<file path="config.mk">
export PLATFORM = ihp-sg13g2
export DESIGN_NAME = qsfm_query_loader
export DESIGN_NICKNAME = d
export VERILOG_FILES = /design/src/rtl/qsfm_pkg.sv /design/src/rtl/qsfm_idle_timer.sv /design/src/rtl/qsfm_query_loader.sv
export SDC_FILE = /design/constraint.sdc
export NUM_CORES = 2
export LEC_CHECK = 0
export ABC_AREA = 1
export BUFFER_PORTS_ARGS = -buffer_cell sg13g2_buf_4
export CORE_MARGIN = 22
export CORE_UTILIZATION = 55
export CTS_BUF_LIST = sg13g2_buf_4 sg13g2_buf_8 sg13g2_buf_16
export CTS_CLUSTER_DIAMETER = 200
export DETAILED_ROUTE_END_ITERATION = 10
export PLACE_DENSITY = 0.84
export SLEW_MARGIN = 20
export SYNTH_ARGS = -nofsm -noshare
export SYNTH_HDL_FRONTEND = slang
export SYNTH_SLANG_ARGS = --single-unit
</file>
<file path="constraint.sdc">
create_clock -name clk_4ghz -period 2.15 [get_ports clk_4ghz]
set_input_delay 0.43 -clock clk_4ghz [delete_from_list [all_inputs] [get_ports clk_4ghz]]
set_output_delay 0.43 -clock clk_4ghz [all_outputs]
set_load 0.005 [all_outputs]
</file>
<file path="src/rtl/qsfm_pkg.sv">
// Shared types and constants for the query loader: FSM states, sync marker,
// and the word layout of a 24-word frame (sync, 22 payload words, checksum).
// Payload index 0 is frame word w1; field bases below are payload indices.
package qsfm_pkg;

   typedef enum logic [1:0] {
      HUNT    = 2'd0,
      PAYLOAD = 2'd1,
      CHECK   = 2'd2,
      PRESENT = 2'd3
   } qsfm_state_t;

   localparam logic [31:0] QSFM_SYNC_WORD = 32'hA5F0_5A0F;

   localparam int MAG_WORDS           = 8;
   localparam int GRAV_WORDS          = 8;
   localparam int MANIFEST_WORDS      = 4;
   localparam int LOC_WORDS           = 2;
   localparam int FRAME_PAYLOAD_WORDS = 22;

   localparam int MAG_BASE      = 0;
   localparam int GRAV_BASE     = MAG_BASE + MAG_WORDS;
   localparam int MANIFEST_BASE = GRAV_BASE + GRAV_WORDS;
   localparam int LOC_BASE      = MANIFEST_BASE + MANIFEST_WORDS;

   localparam logic [4:0] LAST_PAYLOAD_IDX = 5'(FRAME_PAYLOAD_WORDS - 1);

endpackage

</file>
<file path="src/rtl/qsfm_idle_timer.sv">
// Intra-frame idle watchdog: counts enabled idle ticks, 16-bit, saturating.
// Latency: expire is combinational, high on the idle cycle that reaches the limit.
// Ports: clear (restart count), enable (timer armed), tick (idle cycle), expire (one-cycle).
module qsfm_idle_timer #(
   parameter int unsigned TIMEOUT_CYCLES = 255
) (
   input  logic clk_4ghz,
   input  logic rst_n,
   input  logic clear,
   input  logic enable,
   input  logic tick,
   output logic expire
);

   localparam logic [15:0] LIMIT = 16'(TIMEOUT_CYCLES);

   logic [15:0] count;

   // Disarming clears the count so every frame starts with a full budget.
   always_ff @(posedge clk_4ghz or negedge rst_n) begin
      if (!rst_n) begin
         count <= '0;
      end else if (clear || !enable) begin
         count <= '0;
      end else if (tick && (count != LIMIT)) begin
         count <= count + 16'd1;
      end
   end

   // Fires on the idle cycle that would bring the count to LIMIT.
   assign expire = enable && !clear && tick && (count == LIMIT - 16'd1);

endmodule

</file>
<file path="src/rtl/qsfm_query_loader.sv">
// Deframes a 32-bit word stream into one checksum-verified fusion query.
// Latency: q_valid is high the cycle after the checksum word transfers.
// Backpressure: s_ready drops while a query waits for q_ready; fields hold stable.
// Ports: s_data/s_valid/s_ready stream in; mag/grav/manifest/location + q_valid/q_ready
// query out; err_crc/err_timeout one-cycle error pulses; frame_count delivered queries.
module qsfm_query_loader
   import qsfm_pkg::*;
#(
   parameter logic [31:0] SYNC_WORD      = QSFM_SYNC_WORD,
   parameter int unsigned TIMEOUT_CYCLES = 255
) (
   input  logic         clk_4ghz,
   input  logic         rst_n,
   input  logic [31:0]  s_data,
   input  logic         s_valid,
   output logic         s_ready,
   output logic [255:0] mag_query,
   output logic [255:0] grav_query,
   output logic [127:0] manifest_in,
   output logic [63:0]  location_in,
   output logic         q_valid,
   input  logic         q_ready,
   output logic         err_crc,
   output logic         err_timeout,
   output logic [15:0]  frame_count
);

   qsfm_state_t state, state_nxt;

   logic        run_q;     // low until the first edge after reset release
   logic [4:0]  idx;
   logic [31:0] acc;
   logic [31:0] shadow [FRAME_PAYLOAD_WORDS];

   logic xfer, timer_active, expire;
   logic start_frame, store_word, load_out, crc_bad, accept;

   assign xfer         = s_valid && s_ready;
   assign timer_active = (state == PAYLOAD) || (state == CHECK);
   assign s_ready      = run_q && (state != PRESENT);
   assign q_valid      = (state == PRESENT);

   qsfm_idle_timer #(
      .TIMEOUT_CYCLES (TIMEOUT_CYCLES)
   ) u_idle_timer (
      .clk_4ghz (clk_4ghz),
      .rst_n    (rst_n),
      .clear    (xfer),
      .enable   (timer_active),
      .tick     (!s_valid),
      .expire   (expire)
   );

   always_ff @(posedge clk_4ghz or negedge rst_n) begin
      if (!rst_n) state <= HUNT;
      else        state <= state_nxt;
   end

   always_comb begin
      state_nxt   = state;
      start_frame = 1'b0;
      store_word  = 1'b0;
      load_out    = 1'b0;
      crc_bad     = 1'b0;
      accept      = 1'b0;
      case (state)
         HUNT: begin
            if (xfer && (s_data == SYNC_WORD)) begin
               start_frame = 1'b1;
               state_nxt   = PAYLOAD;
            end
         end
         PAYLOAD: begin
            // Expiry needs s_valid low, so it never coincides with a transfer.
            if (expire) begin
               state_nxt = HUNT;
            end else if (xfer) begin
               store_word = 1'b1;
               if (idx == LAST_PAYLOAD_IDX) state_nxt = CHECK;
            end
         end
         CHECK: begin
            if (expire) begin
               state_nxt = HUNT;
            end else if (xfer) begin
               if (s_data == acc) begin
                  load_out  = 1'b1;
                  state_nxt = PRESENT;
               end else begin
                  crc_bad   = 1'b1;
                  state_nxt = HUNT;
               end
            end
         end
         PRESENT: begin
            if (q_ready) begin
               accept    = 1'b1;
               state_nxt = HUNT;
            end
         end
         default: state_nxt = HUNT;
      endcase
   end

   always_ff @(posedge clk_4ghz or negedge rst_n) begin
      if (!rst_n) begin
         run_q       <= 1'b0;
         idx         <= '0;
         acc         <= '0;
         err_crc     <= 1'b0;
         err_timeout <= 1'b0;
         frame_count <= '0;
         mag_query   <= '0;
         grav_query  <= '0;
         manifest_in <= '0;
         location_in <= '0;
         for (int i = 0; i < FRAME_PAYLOAD_WORDS; i++) shadow[i] <= '0;
      end else begin
         run_q       <= 1'b1;
         err_crc     <= crc_bad;
         err_timeout <= expire;
         if (start_frame) begin
            idx <= '0;
            acc <= '0;
         end
         if (store_word) begin
            shadow[idx] <= s_data;
            acc         <= acc ^ s_data;
            idx         <= idx + 5'd1;
         end
         // A timed-out frame's shadow is simply overwritten by the next frame.
         if (load_out) begin
            for (int i = 0; i < MAG_WORDS; i++)
               mag_query[i*32 +: 32] <= shadow[MAG_BASE + i];
            for (int i = 0; i < GRAV_WORDS; i++)
               grav_query[i*32 +: 32] <= shadow[GRAV_BASE + i];
            for (int i = 0; i < MANIFEST_WORDS; i++)
               manifest_in[i*32 +: 32] <= shadow[MANIFEST_BASE + i];
            for (int i = 0; i < LOC_WORDS; i++)
               location_in[i*32 +: 32] <= shadow[LOC_BASE + i];
         end
         if (accept) frame_count <= frame_count + 16'd1;
      end
   end

endmodule

</file>
* Word-level counts from Yosys, hierarchy flattened
Cells that the tools add are included.
Storage, ports and cells: flip-flop bits (word level) 1482, logic and storage cells 105
Cells by class: add/subtract/negate cells 3, order comparisons 2, eq/ne operators 14, mux-type cells 33, bitwise operators 2, reduce and logical (&&, ||, !) cells 17
Operator list (count):
- $bwmux 704 | 1
- $demux 32 s5 | 1
- $mux 32 | 3
- $add 16x1->16 const B | 2
- $eq 32x32->1 | 1
- $eq 32x32->1 const B | 1
- $mux 16 | 2
- $xor 32x32->32 | 1
- $eq 16x8->1 const B | 1
- $mux 2 | 8
- $ne 16x8->1 const B | 1
- $mux 1 | 15
- $mux 5 | 2
- $ne 3x2->1 const B | 3
- $logic_and 1x1->1 | 8
- $pmux 2 s4 | 1
- $ge 6x6->1 const B | 1
- $lt 6x1->1 const B | 1
- $not 5->6 | 1
- $add 5x1->5 const B | 1
- $eq 5x5->1 const B | 1
- $reduce_and 5->1 | 1
- $eq 2x2->1 const B | 2
- $ne 2x2->1 const B | 2
- 6 further kinds | 10

* Depth between registers and ports, before layout
depth in word-level cells 10, depth in mapped cells 15, mapped depth without buffers 12

* By module
From an unflattened synthesis, not the netlist that was laid out.
Unflattened totals: cell total of the unflattened synthesis 5860, area total of the unflattened synthesis 108435.7 um2
By module, submodules not included:
- qsfm_query_loader | times used 1, cells an instance 5747, area an instance 106860.8 um2, sequential area each 71817.6 um2
- qsfm_idle_timer | times used 1, cells an instance 113, area an instance 1574.9 um2, sequential area each 783.8 um2

* Worst setup path before layout
Ideal clock, no wire load.
path kind input to register, start point input port s_data[18], end point register grav_query[0], arrival time 1556 ps, required time 2032 ps, path slack 476 ps, stages on the path 11, buffers on the path 5, path through buf_2 xor2_1 nor4_1 nand2_1 nor2_1 nand4_1 buf_2 buf_8 buf_4 buf_4 mux2_1
Between the ends: word-level cells in the longest chain between the ends 5
Ends and longest elaborated chain:
- start: declaration | RTL line qsfm_query_loader.sv:14 | input logic [31:0] s_data,
- $eq 32x32->1 | RTL line qsfm_query_loader.sv:86 | if (s_data == acc) begin
- $mux 1 | RTL line qsfm_query_loader.sv:86
- $mux 1 | RTL line qsfm_query_loader.sv:85 | end else if (xfer) begin
- $mux 1 | RTL line qsfm_query_loader.sv:83 | if (expire) begin
- $mux 1 | RTL line qsfm_query_loader.sv:66 | case (state)
- end signal: indexed assignment | RTL line qsfm_query_loader.sv:136 | grav_query[i*32 +: 32] <= shadow[GRAV_BASE + i];
- end: declaration | RTL line qsfm_query_loader.sv:18 | output logic [255:0] grav_query,
Every way passes these cells. A chain may end at the register's enable or synchronous reset.

* Worst setup path after layout
start point register state[0], end point register shadow[181] in the netlist's numbering
Between the ends: word-level cells in the longest chain between the ends 9, elaborated cells on any way between the ends 13, those cells by class eq/ne (3); mux (3); reduce/logical (7)
Ends and longest elaborated chain:
- start: declaration | RTL line qsfm_query_loader.sv:28 | qsfm_state_t state, state_nxt;
- start signal: assignment | RTL line qsfm_query_loader.sv:56 | else state <= state_nxt;
- $ne 2x2->1 | RTL line qsfm_query_loader.sv:40 | assign s_ready = run_q && (state != PRESENT);
- $logic_and 1x1->1 | RTL line qsfm_query_loader.sv:40
- $logic_and 1x1->1 | RTL line qsfm_query_loader.sv:38 | assign xfer = s_valid && s_ready;
- $logic_not 1->1 | RTL line qsfm_idle_timer.sv:31 | assign expire = enable && !clear && tick && (count == LIMIT - 16'd1);
- $logic_and 1x1->1 (3 in series) | RTL line qsfm_idle_timer.sv:31
- $mux 1 | RTL line qsfm_query_loader.sv:75 | if (expire) begin
- $mux 1 (*) | RTL line qsfm_query_loader.sv:66
- end signal: indexed assignment | RTL line qsfm_query_loader.sv:127 | shadow[idx] <= s_data;
- end: declaration | RTL line qsfm_query_loader.sv:33 | logic [31:0] shadow [FRAME_PAYLOAD_WORDS];
Mark *: on every way between the ends. The rest lies on a longest branch, timed or not.

==> results.tsv <==
stage	metric	value	unit
cts	cts bufs inserted	235	
sta	final slew viol count	0	
global_routing	largest net degree at the start of global routing	17	
worst_hold_path	worst hold path type	input port to flip-flop	
synth	top-area cell type share of the netlist area	69.3	%
route	DRC viols	0	
layout	Finished Layout Cells	5862	
route	drt pass-1 iters	5	
layout	Final Util	68.8	%
power	total power	75.6	mW
cts	clk sink count	1482	
route	Metal2 wire length	134	mm
power	pwr dens	579	mW/mm²
worst_setup_path	Crit path arrival time	2.32	ns
synth	Synth warnings	1	
cts	clk slew on worst S/H paths	0.03	ns
worst_setup_path	Crit path required time	2.43	ns
global_routing	total gr overflow	0	
worst_setup_path	crit path launch type	flip-flop	
sta	Hold Vio Cnt, Final	0	
cts	CTS Root Cell	buf_16	
placed_design	detailed placement HPWL	190	mm
die	die footprint	0.231	mm²
synth	synthesized area per cell	24.1	µm²
placed_design	Placed Area	0.120	mm²
global_routing	number of global-route vias before repair	40300	
cts	H-tree Lvls	5	
die	tap cells	0	
die	Initial Util	55.3	%
layout	fin nets	5893	
die	number of cell rows	115	
synth	area leader, netlist	dfrbpq_1	
sta	Final period util	94.6	%
synth	Seq/Total Area, Yosys	69.3	%
placed_design	Placed Instances	5614	
route	DR WL Metal4	13.3	mm
route	length of routed Metal3 wiring	101	mm
sta	total negative setup slack	0	ns
sta	max-fanout violation count	1	
layout	share of cells above drive strength 1	21.5	%
die	die height	481	µm
sta	Slew headroom	80.4	%
route	vias per cell	6.86	
layout	most common cell after layout, fill and taps aside	dfrbpq_1	
die	CORE AREA	0.190	mm²
worst_setup_path	Crit Path Max Fanout	8	
sta	final setup violation count	0	
synth	synth unique cells	32	
power	Peak VDD IR	26100	µV
route	WL/cell	42.5	µm
worst_setup_path	CP endpoint kind	flip-flop	
route	routed wire length	249	mm
flow_run	max-cap violations	0	
cts	Worst-Skew Late Latency	0.43	ns
power	P_leak	4990	nW
cts	CTS tree	done	
synth	Mapped Cells	4350	
sta	crit path time final	2.03	ns
synth	Seq cells post-synth	1482	
global_routing	Total GRT Usage	13.5	%
layout	synth-to-layout area growth	24.6	%
outcome	violated checks	fanout limit	
placed_design	RD Place Congestion	0.554	
die	Die X	481	µm
synth	top_reg_cell synth	dfrbpq_1	
synth	synthesized cell area	0.105	mm²
global_routing	first-pass GRT wire length	353	mm
synth	top cells by area, synth	dfrbpq_1 (69%), mux2_1 (12%), o21ai_1 (6.5%), nand2_1 (5.5%), buf_4 (2.8%)	
route	DR vias	40200	
route	initial DRC count	2593	
placed_design	port buffer count	759	
global_routing	initial antenna violation count	0	
layout	most frequent cells in the layout	dfrbpq_1 (1482), buf_4 (843), nand2_1 (787)	
sta	Setup WS post-layout	0.116	ns
synth	syn_nets	4386	
sta	achievable frequency	0.492	GHz
sta	worst-margin pin slew	0.491	ns
placed_design	Place WS	-0.537	ns
outcome	status	finished with violations	
die	IO Count	760	
sta	Min Hold Slack	0.278	ns
sta	clock skew	0.0110	ns
cts	clock tree buffer depth	4	
worst_setup_path	kind of critical path	flip-flop to flip-flop	
route	Post-DRT Antenna Nets	0	
sta	unrepaired setup endpoints after global routing	no	
layout	diodes inserted	0	
layout	Post-Layout Inst Area	0.131	mm²
cts	hold_buf cts	0	
layer usage:
layer   up-vias  GRT usage (%)  part of all wire [%]
Metal5        -          0.113                  0.36
Metal4       40          0.928                   5.4
Metal3     1416           19.7                    41
Metal2    19800           34.7                    54
Metal1    19000              -                     -
critical path: stages (launching register included):
cell and delay (ns):
dfrbpq_1 0.21, nand2_2 0.10, inv_2 0.11, nor2b_2 0.13
nand2_2 0.12, inv_2 0.09, nand2_2 0.15, nor4_2 0.23
nand2_1 0.21, buf_2 0.22, buf_1 0.19, o21ai_1 0.14
where the power goes:
| part | internal (mW) | switching, mW |
|---|---|---|
| clock network | 16.4 | 8.17 |
| registers | 44.1 | 2.51 |
| logic | 1.69 | 2.73 |
| total | 62.2 | 13.4 |
area by class of cell:
cell class / instances / area (µm²)
Timing Repair Buffer: 1612 / 19100
Sequential cell: 1482 / 72600
Tie cell: 1 / 7.26
Multi-Input combinational cell: 2415 / 27300
Clock buffer: 242 / 11000
Fill cell: 7270 / 59100
Inverter: 110 / 606
final timing paths:
kind	from	to	slack (ns)	cells after the start
setup / recovery	state[0]$_DFFE_PN0P_	shadow[181]$_DFFE_PN0P_	0.12	11
hold / removal	s_data[15]	acc[15]$_DFFE_PN0P_	0.28	4
setup reg to reg	state[0]$_DFFE_PN0P_	shadow[181]$_DFFE_PN0P_	0.12	11
hold reg to reg	shadow[155]$_DFFE_PN0P_	shadow[155]$_DFFE_PN0P_	0.29	2
max in group asynchronous	rst_n	shadow[362]$_DFFE_PN0P_	1.00	6
min in group asynchronous	rst_n	err_crc$_DFF_PN0_	0.46	2
repair_timing:
action / CTS / global route
pin swaps: 0 / 3
setup buffers: 2 / 4
gates cloned: 0 / 0
setup endpoints to repair: 125 / 259
resized for setup: 3 / 2
flip-flops by register name, indices dropped and copies added, names as in the netlist, 2 cells and up:
name	flops
location_in	64
mag_query	256
u_idle_timer.count	16
manifest_in	128
acc	32
grav_query	256
frame_count	16
shadow	704
state	2
idx	5
cell usage after synthesis (3+ instances only):
cell,count
nand2_1,789
nand4_1,10
xor2_1,34
buf_2,31
nor4_1,14
buf_1,88
nor2_1,21
mux2_1,704
inv_1,106
buf_8,20
xnor2_1,8
nor2_2,4
nor3_1,11
inv_2,4
buf_4,203
a22oi_1,3
nand2_2,4
nor3_2,4
nor4_2,5
nor2b_1,10
dfrbpq_1,1482
a221oi_1,4
a21oi_1,13
o21ai_1,751
nand3b_1,5
nand3_1,14
logic make-up after synthesis:
| family | after synthesis | share of synthesized area [%] |
|---|---|---|
| compound gates | 772 | 6.71 |
| flops | 1482 | 69.3 |
| other cells | 1 | 0.00692 |
| buf+inv | 452 | 4.72 |
| simple gates | 897 | 6.53 |
| mux | 704 | 12.2 |
| xor+xnor | 42 | 0.582 |
(Power assumes the default switching activity.)
